File: src/rtl/debug_mem_dumper_if.sv
// Debug-memory dump link: MEM-stage debug read port, byte stream to the UART TX, start/busy/done.
// master = dumper side, slave = MEM stage / TX / debug-unit side.
interface debug_mem_dumper_if #(
  parameter int NB_DATA = 32,
  parameter int NB_ADDR = 7
);
  logic               i_start;
  logic [NB_DATA-1:0] i_mem_data;
  logic               i_bit_sucio;
  logic [NB_ADDR-1:0] o_addr;
  logic               o_ctrl_addr_debug;
  logic               o_ctrl_wr_debug;
  logic               o_read_du;
  logic [7:0]         o_tx_data;
  logic               o_tx_valid;
  logic               i_tx_ready;
  logic               o_busy;
  logic               o_done;

  modport master (
    input  i_start, i_mem_data, i_bit_sucio, i_tx_ready,
    output o_addr, o_ctrl_addr_debug, o_ctrl_wr_debug, o_read_du,
    output o_tx_data, o_tx_valid, o_busy, o_done
  );

  modport slave (
    output i_start, i_mem_data, i_bit_sucio, i_tx_ready,
    input  o_addr, o_ctrl_addr_debug, o_ctrl_wr_debug, o_read_du,
    input  o_tx_data, o_tx_valid, o_busy, o_done
  );
endinterface

File: src/rtl/debug_mem_dumper.sv
// Sweeps data memory via the MEM debug port, streams dirty words as addr + 4 data bytes, ends with 0xFF.
// Per word: READ_LAT+2 cycles if clean; SEND stalls with valid/data held while TX is not ready.
module debug_mem_dumper #(
  parameter int NB_DATA   = 32,
  parameter int NB_ADDR   = 7,
  parameter int MEM_DEPTH = 128,
  parameter int READ_LAT  = 2
) (
  input logic                  i_clock,
  input logic                  i_reset,
  debug_mem_dumper_if.master   bus
);
  localparam int WCNT_W = $clog2(READ_LAT + 1);

  typedef enum logic [2:0] {IDLE, WAIT, CHECK, SEND, NEXT, TERM, DONE} state_t;

  state_t             state;
  state_t             state_nxt;
  logic [NB_ADDR-1:0] addr;
  logic [2:0]         idx;
  logic [WCNT_W-1:0]  wcnt;
  logic [NB_DATA-1:0] cap_data;
  logic               cap_dirty;

  logic xfer;
  logic wait_last;
  logic addr_last;
  logic [7:0] addr_byte;

  assign xfer      = bus.o_tx_valid && bus.i_tx_ready;
  assign wait_last = (wcnt == WCNT_W'(READ_LAT - 1));
  assign addr_last = (addr == NB_ADDR'(MEM_DEPTH - 1));

  always_ff @(posedge i_clock or posedge i_reset) begin
    if (i_reset) state <= IDLE;
    else         state <= state_nxt;
  end

  always_comb begin
    state_nxt = state;
    case (state)
      IDLE:    if (bus.i_start) state_nxt = WAIT;
      WAIT:    if (wait_last) state_nxt = CHECK;
      CHECK:   state_nxt = cap_dirty ? SEND : NEXT;
      SEND:    if (xfer && idx == 3'd4) state_nxt = NEXT;
      NEXT:    state_nxt = addr_last ? TERM : WAIT;
      TERM:    if (xfer) state_nxt = DONE;
      DONE:    state_nxt = IDLE;
      default: state_nxt = IDLE;
    endcase
  end

  always_ff @(posedge i_clock or posedge i_reset) begin
    if (i_reset) begin
      addr      <= '0;
      idx       <= '0;
      wcnt      <= '0;
      cap_data  <= '0;
      cap_dirty <= 1'b0;
    end else begin
      case (state)
        IDLE: if (bus.i_start) begin
          addr <= '0;
          wcnt <= '0;
        end
        WAIT: begin
          wcnt <= wcnt + 1'b1;
          if (wait_last) begin
            cap_data  <= bus.i_mem_data;
            cap_dirty <= bus.i_bit_sucio;
          end
        end
        CHECK: idx <= '0;
        SEND:  if (xfer && idx != 3'd4) idx <= idx + 1'b1;
        // Stay on the last address so o_addr never reaches MEM_DEPTH.
        NEXT: if (!addr_last) begin
          addr <= addr + 1'b1;
          wcnt <= '0;
        end
        default: ;
      endcase
    end
  end

  always_comb begin
    addr_byte = '0;
    addr_byte[NB_ADDR-1:0] = addr;
  end

  always_comb begin
    bus.o_addr            = addr;
    bus.o_ctrl_addr_debug = 1'b0;
    bus.o_ctrl_wr_debug   = 1'b0;
    bus.o_read_du         = 1'b0;
    bus.o_busy            = 1'b0;
    bus.o_done            = 1'b0;
    bus.o_tx_valid        = 1'b0;
    bus.o_tx_data         = 8'h00;
    if (state != IDLE && state != DONE) begin
      bus.o_ctrl_addr_debug = 1'b1;
      bus.o_ctrl_wr_debug   = 1'b1;
      bus.o_read_du         = 1'b1;
      bus.o_busy            = 1'b1;
    end
    if (state == DONE) bus.o_done = 1'b1;
    if (state == SEND) begin
      bus.o_tx_valid = 1'b1;
      case (idx)
        3'd0:    bus.o_tx_data = addr_byte;
        3'd1:    bus.o_tx_data = cap_data[31:24];
        3'd2:    bus.o_tx_data = cap_data[23:16];
        3'd3:    bus.o_tx_data = cap_data[15:8];
        default: bus.o_tx_data = cap_data[7:0];
      endcase
    end
    if (state == TERM) begin
      bus.o_tx_valid = 1'b1;
      bus.o_tx_data  = 8'hFF;
    end
  end
endmodule
File: src/flat_wrapper.sv
// flat-port wrapper written by rule: the top's interface ports become plain ports
module debug_mem_dumper_flat 
#(
  parameter int NB_DATA   = 32,
  parameter int NB_ADDR   = 7,
  parameter int MEM_DEPTH = 128,
  parameter int READ_LAT  = 2
)
  (i_clock, i_reset, bus_i_start, bus_i_mem_data, bus_i_bit_sucio, bus_i_tx_ready, bus_o_addr, bus_o_ctrl_addr_debug, bus_o_ctrl_wr_debug, bus_o_read_du, bus_o_tx_data, bus_o_tx_valid, bus_o_busy, bus_o_done);
  debug_mem_dumper_if #(.NB_DATA(NB_DATA), .NB_ADDR(NB_ADDR)) bus_i ();
  input logic i_clock;
  input logic i_reset;
  input wire logic [$bits(bus_i.i_start)-1:0] bus_i_start;
  input wire logic [$bits(bus_i.i_mem_data)-1:0] bus_i_mem_data;
  input wire logic [$bits(bus_i.i_bit_sucio)-1:0] bus_i_bit_sucio;
  input wire logic [$bits(bus_i.i_tx_ready)-1:0] bus_i_tx_ready;
  output wire logic [$bits(bus_i.o_addr)-1:0] bus_o_addr;
  output wire logic [$bits(bus_i.o_ctrl_addr_debug)-1:0] bus_o_ctrl_addr_debug;
  output wire logic [$bits(bus_i.o_ctrl_wr_debug)-1:0] bus_o_ctrl_wr_debug;
  output wire logic [$bits(bus_i.o_read_du)-1:0] bus_o_read_du;
  output wire logic [$bits(bus_i.o_tx_data)-1:0] bus_o_tx_data;
  output wire logic [$bits(bus_i.o_tx_valid)-1:0] bus_o_tx_valid;
  output wire logic [$bits(bus_i.o_busy)-1:0] bus_o_busy;
  output wire logic [$bits(bus_i.o_done)-1:0] bus_o_done;
  assign bus_i.i_start = bus_i_start;
  assign bus_i.i_mem_data = bus_i_mem_data;
  assign bus_i.i_bit_sucio = bus_i_bit_sucio;
  assign bus_i.i_tx_ready = bus_i_tx_ready;
  assign bus_o_addr = bus_i.o_addr;
  assign bus_o_ctrl_addr_debug = bus_i.o_ctrl_addr_debug;
  assign bus_o_ctrl_wr_debug = bus_i.o_ctrl_wr_debug;
  assign bus_o_read_du = bus_i.o_read_du;
  assign bus_o_tx_data = bus_i.o_tx_data;
  assign bus_o_tx_valid = bus_i.o_tx_valid;
  assign bus_o_busy = bus_i.o_busy;
  assign bus_o_done = bus_i.o_done;
  debug_mem_dumper #(.NB_DATA(NB_DATA), .NB_ADDR(NB_ADDR), .MEM_DEPTH(MEM_DEPTH), .READ_LAT(READ_LAT)) u_core (.i_clock(i_clock), .i_reset(i_reset), .bus(bus_i));
endmodule
File: config.mk
export PLATFORM = ihp-sg13g2
export DESIGN_NAME = debug_mem_dumper_flat
export DESIGN_NICKNAME = d
export VERILOG_FILES = /design/src/rtl/debug_mem_dumper_if.sv /design/src/rtl/debug_mem_dumper.sv /design/src/flat_wrapper.sv
export SDC_FILE = /design/constraint.sdc
export NUM_CORES = 1
export LEC_CHECK = 0
export BUFFER_PORTS_ARGS = -buffer_cell sg13g2_buf_4
export CAP_MARGIN = 20
export CORE_UTILIZATION = 45
export CTS_CLUSTER_DIAMETER = 50
export DETAILED_ROUTE_END_ITERATION = 12
export PLACE_DENSITY = 0.82
export RECOVER_POWER = 100
export SLEW_MARGIN = 15
export SYNTH_ARGS = -nofsm -noshare
export SYNTH_HDL_FRONTEND = slang
export SYNTH_SLANG_ARGS = --single-unit
File: constraint.sdc
create_clock -name i_clock -period 1 [get_ports i_clock]
set_input_delay 0.05 -clock i_clock [delete_from_list [all_inputs] [get_ports i_clock]]
set_output_delay 0.05 -clock i_clock [all_outputs]
set_load 0.005 [all_outputs]
Word level (Yosys, flattened, before mapping)
Cells that the tools add are included.
{"block": "classes", "n_lt_le_gt_ge": 0, "n_shift": 0, "n_addsub": 3, "n_mux": 22, "eq_ne": 20, "bitwise": 0, "n_div": 0, "n_reduce_logical": 15, "mul": 0}
{"cell": "one-hot mux 8 bit (4 select lines)", "n": 1}
{"cell": "two-way mux 3 bit", "n": 7}
{"cell": "one-hot mux 3 bit (6 select lines)", "n": 1}
{"cell": "two-way mux 8 bit", "n": 2}
{"cell": "two-way mux 7 bit", "n": 2}
{"cell": "one-hot mux 7 bit (2 select lines)", "n": 1}
{"cell": "equality test 3 x 2 -> 1 bit, second input constant", "n": 4}
{"cell": "equality test 3 bit, second input constant", "n": 4}
{"cell": "!= test 2 x 1 -> 1 bit, second input constant", "n": 4}
{"cell": "adder 7 x 1 -> 7 bit, second input constant", "n": 1}
{"cell": "equality test 7 bit, second input constant", "n": 1}
{"cell": "equality test 3 x 1 -> 1 bit, second input constant", "n": 2}
{"cell": "logical NOT 3 bit", "n": 2}
{"cell": "!= test 3 bit, second input constant", "n": 2}
{"cell": "one-hot mux 2 bit (3 select lines)", "n": 1}
{"cell": "one-hot mux 3 bit (2 select lines)", "n": 1}
{"cell": "AND reduction 3 bit", "n": 2}
{"cell": "nonzero test 3 bit", "n": 2}
{"cell": "logical AND 1 bit", "n": 4}
{"cell": "two-way mux 1 bit", "n": 4}
{"cell": "two-way mux 2 bit", "n": 2}
{"cell": "!= test 2 bit, second input constant", "n": 2}
{"cell": "AND reduction 2 bit", "n": 2}
{"cell": "AND reduction 4 bit", "n": 1}
{"cell": "4 further kinds", "n": 5}
{"block": "word_totals", "out_inout_bits": 21, "latch_bits": 0, "ram_bits": 0, "memories": 0, "mem_bits_ro": 0, "register_bits": 48}

Longest topological paths before layout
Gate-level depths: netlist of the first run.
{"block": "logic_depth", "ltp_word": 7, "mapped_depth": 6, "depth_no_buf": 4}

Least setup slack after synthesis of the first run
Ideal clock, no wire load.
{"block": "synth_timing", "path_type": "reg2reg", "start": "register u_core.addr[0] (netlist: u_core.bus.o_addr[0])", "end": "register u_core.state[2]", "stages_incl_launch_ff": 6, "n_path_buf": 1, "setup_time_ps": 138, "arrival_time_ps": 886, "setup_slack_ps": -24, "cell_sequence": "dfrbpq_1 > and4_1 > buf_2 > and4_1 > nand3_1 > a221oi_1"}
{"block": "synth_via", "elab_chain_cells": 3}
{"element": "start, declared", "line": "debug_mem_dumper.sv:19", "rtl": "logic [NB_ADDR-1:0] addr;"}
{"element": "start signal, assigned", "line": "debug_mem_dumper.sv:77", "rtl": "addr <= addr + 1'b1;"}
{"element": "equality test 7 bit", "line": "debug_mem_dumper.sv:32", "rtl": "assign addr_last = (addr == NB_ADDR'(MEM_DEPTH - 1));"}
{"element": "two-way mux 3 bit", "line": "debug_mem_dumper.sv:46", "rtl": "NEXT: state_nxt = addr_last ? TERM : WAIT;"}
{"element": "one-hot mux 3 bit (6 select lines)", "line": "debug_mem_dumper.sv:41", "rtl": "case (state)"}
{"element": "end signal, assigned", "line": "debug_mem_dumper.sv:36", "rtl": "else state <= state_nxt;"}
{"element": "end, declared", "line": "debug_mem_dumper.sv:17", "rtl": "state_t state;"}
No other way between the ends.
A chain may end at the register's enable or synchronous reset.

Worst setup path in the final report of the first run
{"block": "layout_timing", "start": "register u_core.idx[1]", "end": "output port bus_o_tx_data[5]"}
{"block": "layout_via", "elab_chain_cells": 4}
{"element": "start, declared", "line": "debug_mem_dumper.sv:20", "rtl": "logic [2:0] idx;"}
{"element": "start signal, assigned", "line": "debug_mem_dumper.sv:74", "rtl": "SEND: if (xfer && idx != 3'd4) idx <= idx + 1'b1;"}
{"element": "equality test 3 x 2 -> 1 bit (tied with other cells)", "line": "debug_mem_dumper.sv:108", "rtl": "case (idx)"}
{"element": "one-hot mux 8 bit (4 select lines) *", "line": "debug_mem_dumper.sv:108"}
{"element": "two-way mux 8 bit *", "line": "debug_mem_dumper.sv:106", "rtl": "if (state == SEND) begin"}
{"element": "two-way mux 8 bit *", "line": "debug_mem_dumper.sv:116", "rtl": "if (state == TERM) begin"}
{"element": "end, declared", "line": "flat_wrapper.sv:21", "rtl": "output wire logic [$bits(bus_i.o_tx_data)-1:0] bus_o_tx_data;"}
Mark *: on every way between the ends. The rest lies on a longest branch, timed or not.

==> results of run 1 <==
[placed cells by master (no fill, tap or decap), types with 4 or more instances in the layout]
| cell | Yosys | routed |
|---|---|---|
| a21o_1 | 4 | 4 |
| a21oi_1 | 21 | 9 |
| a21oi_2 | 0 | 12 |
| a221oi_1 | 4 | 4 |
| a22oi_1 | 4 | 4 |
| and2_1 | 10 | 10 |
| buf_1 | 8 | 37 |
| buf_16 | 0 | 6 |
| buf_2 | 5 | 8 |
| buf_4 | 2 | 62 |
| buf_8 | 3 | 13 |
| dfrbpq_1 | 48 | 41 |
| dfrbpq_2 | 0 | 7 |
| dlygate4sd2_1 | 0 | 4 |
| dlygate4sd3_1 | 0 | 21 |
| inv_1 | 13 | 9 |
| mux2_1 | 35 | 35 |
| mux4_1 | 7 | 7 |
| nand2_1 | 10 | 9 |
| nand2b_1 | 7 | 7 |
| nand3_1 | 5 | 5 |
| nor2_1 | 7 | 6 |
| nor2b_2 | 0 | 4 |
| nor3_1 | 7 | 6 |
| o21ai_1 | 18 | 18 |
[per-layer routing]
layer	wire [um]	global-route usage (%)	part of all wire [%]	vias up
Metal2	5740	19.2	53	1079
Metal1	-	-	-	1157
Metal5	4	0	0.037	-
Metal4	562	0.0760	5.1	2
Metal3	4600	11.5	42	83
[worst max path at each step]
stage,to,slack (ns),cells after the start
global placement,bus_o_tx_data[5],-0.02,5
floorplan,u_core.state[2],0.02,5
CTS,bus_o_tx_data[7],-0.09,5
finish,bus_o_tx_data[5],-0.11,5
global route,bus_o_tx_data[5],-0.20,5
detailed placement,bus_o_tx_data[5],-0.04,5
[area by class of cell]
class	instances	area [um^2]
Fill cell	436	3150
Multi-Input combinational cell	159	2120
Clock buffer	16	181
Sequential cell	48	2360
Timing Repair Buffer	136	2050
Inverter	13	81.6
[registers in the layout, indices dropped and copies added, names as in the netlist]
name	flops
u_core.idx	3
u_core.cap_data	32
u_core.state	3
u_core.wcnt	2
u_core.cap_dirty	1
u_core.bus.o_addr	7
[kinds of logic (layout without fill, tap and decap cells)]
| kind of cell | Yosys count | in the layout | share of synthesized area (%) |
|---|---|---|---|
| DFF | 48 | 48 | 50.6 |
| AOI/OAI and AO/OA | 51 | 51 | 10.9 |
| muxes | 42 | 42 | 19.4 |
| and+or+nand+nor | 64 | 64 | 12.5 |
| buffers and inverters | 31 | 165 | 5.90 |
| xor gates and xnor gates | 2 | 2 | 0.625 |
[what timing repair did]
item                                    CTS  global route
endpoints found under the setup margin   14            57
setup buffers                             7             7
gates resized for setup                  35            41
pin swaps                                11            12
hold buffers                              0            21
endpoints found under the hold margin     0            21
[worst max-delay path: stages, from the launching register on]
cell      delay, ns
dfrbpq_2       0.21
buf_8          0.10
mux4_1         0.26
a21oi_2        0.09
a21oi_2        0.08
buf_4          0.09
[power by group]
part           total (W)  switching, W  internal (W)
Clock           0.000859      0.000449      0.000410
Combinational    0.00417       0.00170       0.00247
Sequential       0.00423      0.000412       0.00382
Total            0.00925       0.00256       0.00670
[metrics by stage]
stage               worst slack [ns]  setup TNS, ns  total power, W  util, %  std cells
global route                  -0.202          -5.56         0.00975     68.4        372
finish                        -0.108          -2.54         0.00925     68.4        372
CTS                          -0.0924         -0.666         0.00863     61.2        345
floorplan                     0.0162              0         0.00617        -        238
global placement             -0.0192        -0.0264         0.00726     57.0        322
detailed placement           -0.0449         -0.222         0.00738     57.0        322
==> impl_metrics.json, run 1 <==
{
  "status": "finished, violations left",
  "violations": "negative setup slack",
  "synth_seq_area_share_pct": 50.6,
  "grt_max_degree": 9,
  "synth_warnings": 1,
  "drv_cap": 0,
  "syn_area_per_cell_um2": 19.5,
  "slew_headroom_pct": 90.1,
  "antenna_found_initial": 0,
  "cts_buffers": 9,
  "worst_pin_slew_ns": 0.248,
  "peakVddDrop_uv": 12000,
  "fp-row-count": 26,
  "drv_fanout": 0,
  "min_to": "u_core.cap_data[17]",
  "setup_viol": 48,
  "synth_area_leader_cell": "dfrbpq_1",
  "die-area_mm2": 0.0187,
  "ant_nets": 0,
  "max_freq_mhz": 903,
  "rrSetupSlack_ns": -0.06,
  "ios": 58,
  "synthTopCellsByArea": "dfrbpq_1 (51%), mux2_1 (14%), mux4_1 (5.7%), a21oi_1 (4.1%), o21ai_1 (3.5%)",
  "layout-drive-gt1-share_pct": 32.5,
  "critPathKind": "flip-flop to output pin",
  "drt_iter0_markers": 147,
  "place_congestion": 0.501,
  "die_h_um": 137,
  "start_util_pct": 46.6,
  "drc_errors": 0,
  "place_area_mm2": 0.00567,
  "drt-total-wl_mm": 10.9,
  "via_per_inst": 6.24,
  "rr_startpoint": "u_core.state[1]",
  "crit_path_max_fanout": 6,
  "antenna-diode-count": 0,
  "num_vias": 2321,
  "fin_crit_ns": 1.11,
  "setup_slack_ns": -0.108,
  "io_buffers": 57,
  "reg2reg_depth": 6,
  "fin_area_mm2": 0.00680,
  "finClkSkew_ns": 0.00751,
  "synth_ff_type": "dfrbpq_1",
  "root_buffer": "buf_4",
  "hold_class": "primary input to flip-flop",
  "core_mm2": 0.00995,
  "rsz0062_at_grt": "yes",
  "worstSetupStartpoint": "u_core.idx[1]",
  "post-route-period-util_pct": 111,
  "num_tap_cells": 0,
  "first_global_vias": 2307,
  "grt_pass1_wl_mm": 15.2,
  "worstPathRequired_ns": 0.95,
  "crit_arrival_ns": 1.06,
  "hold_violations": 0,
  "min_from": "bus_i_mem_data[17]",
  "clk_latency_ns": 0.24,
  "cts_sinks": 48,
  "wl_per_cell_um": 29.3,
  "clock_path_buffers": 2,
  "yosysTopAreaCellShare_pct": 50.6,
  "ys_seq_elements": 48,
  "syn_area_mm2": 0.00464,
  "grt.total_usage_pct": 7.45,
  "drv_slew": 0,
  "overflow": 0,
  "holdPathStages": 2,
  "synthCells": 238,
  "chipWidth_um": 137,
  "synth_common_cells": "dfrbpq_1 (48), mux2_1 (35), a21oi_1 (21)",
  "syn_nets": 275,
  "htree_levels": 3,
  "power_density_mw_per_mm2": 1360,
  "nets": 404,
  "r2r-end": "u_core.cap_data[31]",
  "path_clk_slew_ns": 0.05,
  "syn_to_final_growth_pct": 46.5,
  "yosysMostFrequentCell": "dfrbpq_1",
  "cts_tree": "done",
  "synth_cell_types": 28,
  "end_kind": "output pin",
  "dpl.hpwl_mm": 7.67,
  "timing.hold.ws_ns": 0.00846,
  "drt_first_pass_iters": 7,
  "p_leak_nw": 266,
  "worstSetupStartpointType": "flip-flop"
}
Note: power is estimated with default switching activity, not from simulation.
==> run 2: changes to the inputs <==
Settings changed: PLACE_DENSITY 0.82 to 0.76.
==> run 2 against run 1 <==
  * The run still ends with negative setup slack unresolved
  * Combinational power increased by 3%
  * Clock-buffer cell count unchanged
  * First-iteration DRC count unchanged
  * Utilization increased by 2.7 points
  * Power increased by 0.75%
  * Critical path type unchanged
  * Highest routed layer unchanged
==> impl_metrics.json, run 2 (synthesis gave the netlist of run 1 again) <==
{
  "status": "finished, violations left",
  "violations": "negative setup slack",
  "setup_viol": 33,
  "drc_errors": 0,
  "first_global_vias": 2337,
  "nets": 427,
  "syn_to_final_growth_pct": 52.4,
  "start_util_pct": 46.6,
  "num_tap_cells": 0,
  "metal3_usage_pct": 11.1,
  "drv_slew": 0,
  "wl_per_cell_um": 26.1,
  "power_density_mw_per_mm2": 1320,
  "place_area_mm2": 0.00572,
  "rsz0062_at_grt": "yes",
  "cpMostUsedCell": "o21ai_1",
  "max_freq_mhz": 878,
  "drv_cap": 0,
  "clk_latency_ns": 0.23,
  "end_kind": "output pin",
  "worstSetupStartpointType": "flip-flop",
  "crit_path_max_fanout": 8,
  "layout_commonest_cell": "buf_4",
  "layout-drive-gt1-share_pct": 33.7,
  "crit_arrival_ns": 1.09,
  "clock_path_buffers": 2,
  "path_clk_slew_ns": 0.05,
  "overflow": 0,
  "worstPathRequired_ns": 0.95,
  "fin_area_mm2": 0.00708,
  "cts_tree": "done",
  "use_metal4_pct": 0,
  "crit_chain": "buf_1, inv_2, o21ai_1, o21ai_1, and2_1, buf_4",
  "fin_crit_ns": 1.14,
  "cpPeakStageDelay_ns": 0.22,
  "num_vias": 2320,
  "grt_max_degree": 9,
  "p_leak_nw": 254,
  "ios": 58,
  "chipWidth_um": 137,
  "nFillCells": 426,
  "worst_pin_slew_ns": 0.238,
  "core_mm2": 0.00995,
  "use_metal2_pct": 19.6,
  "rrSetupSlack_ns": -0.01,
  "drv_fanout": 0,
  "post-route-period-util_pct": 114,
  "stdcell_count": 395,
  "grt_pass1_wl_mm": 15.4,
  "ant_nets": 0,
  "fp-row-count": 26,
  "largest_reg_flops": 32,
  "antenna_found_initial": 0,
  "setup_slack_ns": -0.139,
  "die_h_um": 137,
  "cts_sinks": 48,
  "io_buffers": 57,
  "via_per_inst": 5.87,
  "drt-total-wl_mm": 10.3,
  "htree_levels": 3,
  "total_power_w": 0.00932,
  "drt_first_pass_iters": 4,
  "antenna-diode-count": 0,
  "grt.total_usage_pct": 7.43,
  "drt_iter0_markers": 147,
  "largest_register": "u_core.cap_data",
  "slowest_stage": "dfrbpq_2",
  "finClkSkew_ns": 0.00415,
  "hold_violations": 0,
  "dp.cells": 325,
  "cts_buffers": 9,
  "place_congestion": 0.495,
  "slew_headroom_pct": 90.5,
  "mostFrequentLayoutCells": "buf_4 (61), buf_1 (45), dfrbpq_1 (40), mux2_1 (35), dlygate4sd3_1 (33)",
  "die-area_mm2": 0.0187,
  "dpl.hpwl_mm": 7.45,
  "hold_class": "primary input to flip-flop",
  "busiest_layer": "Metal2",
  "peakVddDrop_uv": 22100,
  "root_buffer": "buf_4",
  "critPathKind": "flip-flop to output pin"
}
==> run 2: changes by cell type in the layout (fill, tap and decap cells not counted), sizes merged <==
cell         delta
buf            +13
dlygate4sd2     -2
dlygate4sd3    +12
==> run 2: what timing repair did <==
item,in CTS,in global routing
pin swaps,13,21
endpoints found under the hold margin,7,26
hold buffers,7,26
resized for setup,29,55
setup endpoints to repair,30,59
setup buffers,17,9
==> run 2: stage by stage <==
stage	TNS (ns)	hold WS (ns)	util, %	setup WS [ns]
finish	-1.15	0.0649	71.1	-0.139
global route	-5.10	0.0584	71.1	-0.254
CTS	-0.816	0.000162	63.3	-0.127
detailed placement	0	0.246	57.5	0.00938
global placement	0	0.245	57.5	0.0241
floorplan	0	0.181	-	0.0162
==> run 2: area by class of cell <==
| cell class | instances | area, um^2 | share of cell area (%) |
|---|---|---|---|
| Clock buffer | 16 | 181 | 2.56 |
| Multi-Input combinational cell | 159 | 2160 | 30.5 |
| Timing Repair Buffer | 159 | 2290 | 32.4 |
| Inverter | 13 | 79.8 | 1.13 |
| Sequential cell | 48 | 2370 | 33.4 |
==> run 2: worst paths after layout <==
| path | from | to | cells past startpoint |
|---|---|---|---|
| min in group asynchronous | i_reset | u_core.bus.o_addr[0] | 2 |
| max | u_core.idx[2] | bus_o_tx_data[7] | 6 |
| max in group asynchronous | i_reset | u_core.cap_data[5] | 4 |
| min | bus_i_start | u_core.state[0] | 3 |
| min reg2reg | u_core.cap_data[21] | u_core.cap_data[21] | 1 |
| max reg2reg | u_core.state[2] | u_core.cap_data[8] | 6 |
==> run 2: report_power, final <==
group | internal [W] | switching, W
clock network | 0.000410 | 0.000437
logic | 0.00256 | 0.00171
registers | 0.00382 | 0.000380
==> run 2: routing by layer <==
layer,vias up,wire [um]
Metal1,1199,-
Metal2,1057,5580
Metal3,62,4350
Metal4,2,384
Metal5,-,10
==> run 2: critical path, delay by kind of cell, from the launching register on <==
| family | cells | cell delay [ns] |
|---|---|---|
| compound gates | 2 | 0.21 |
| simple gates | 1 | 0.12 |
| flops | 1 | 0.22 |
| buf+inv | 3 | 0.31 |
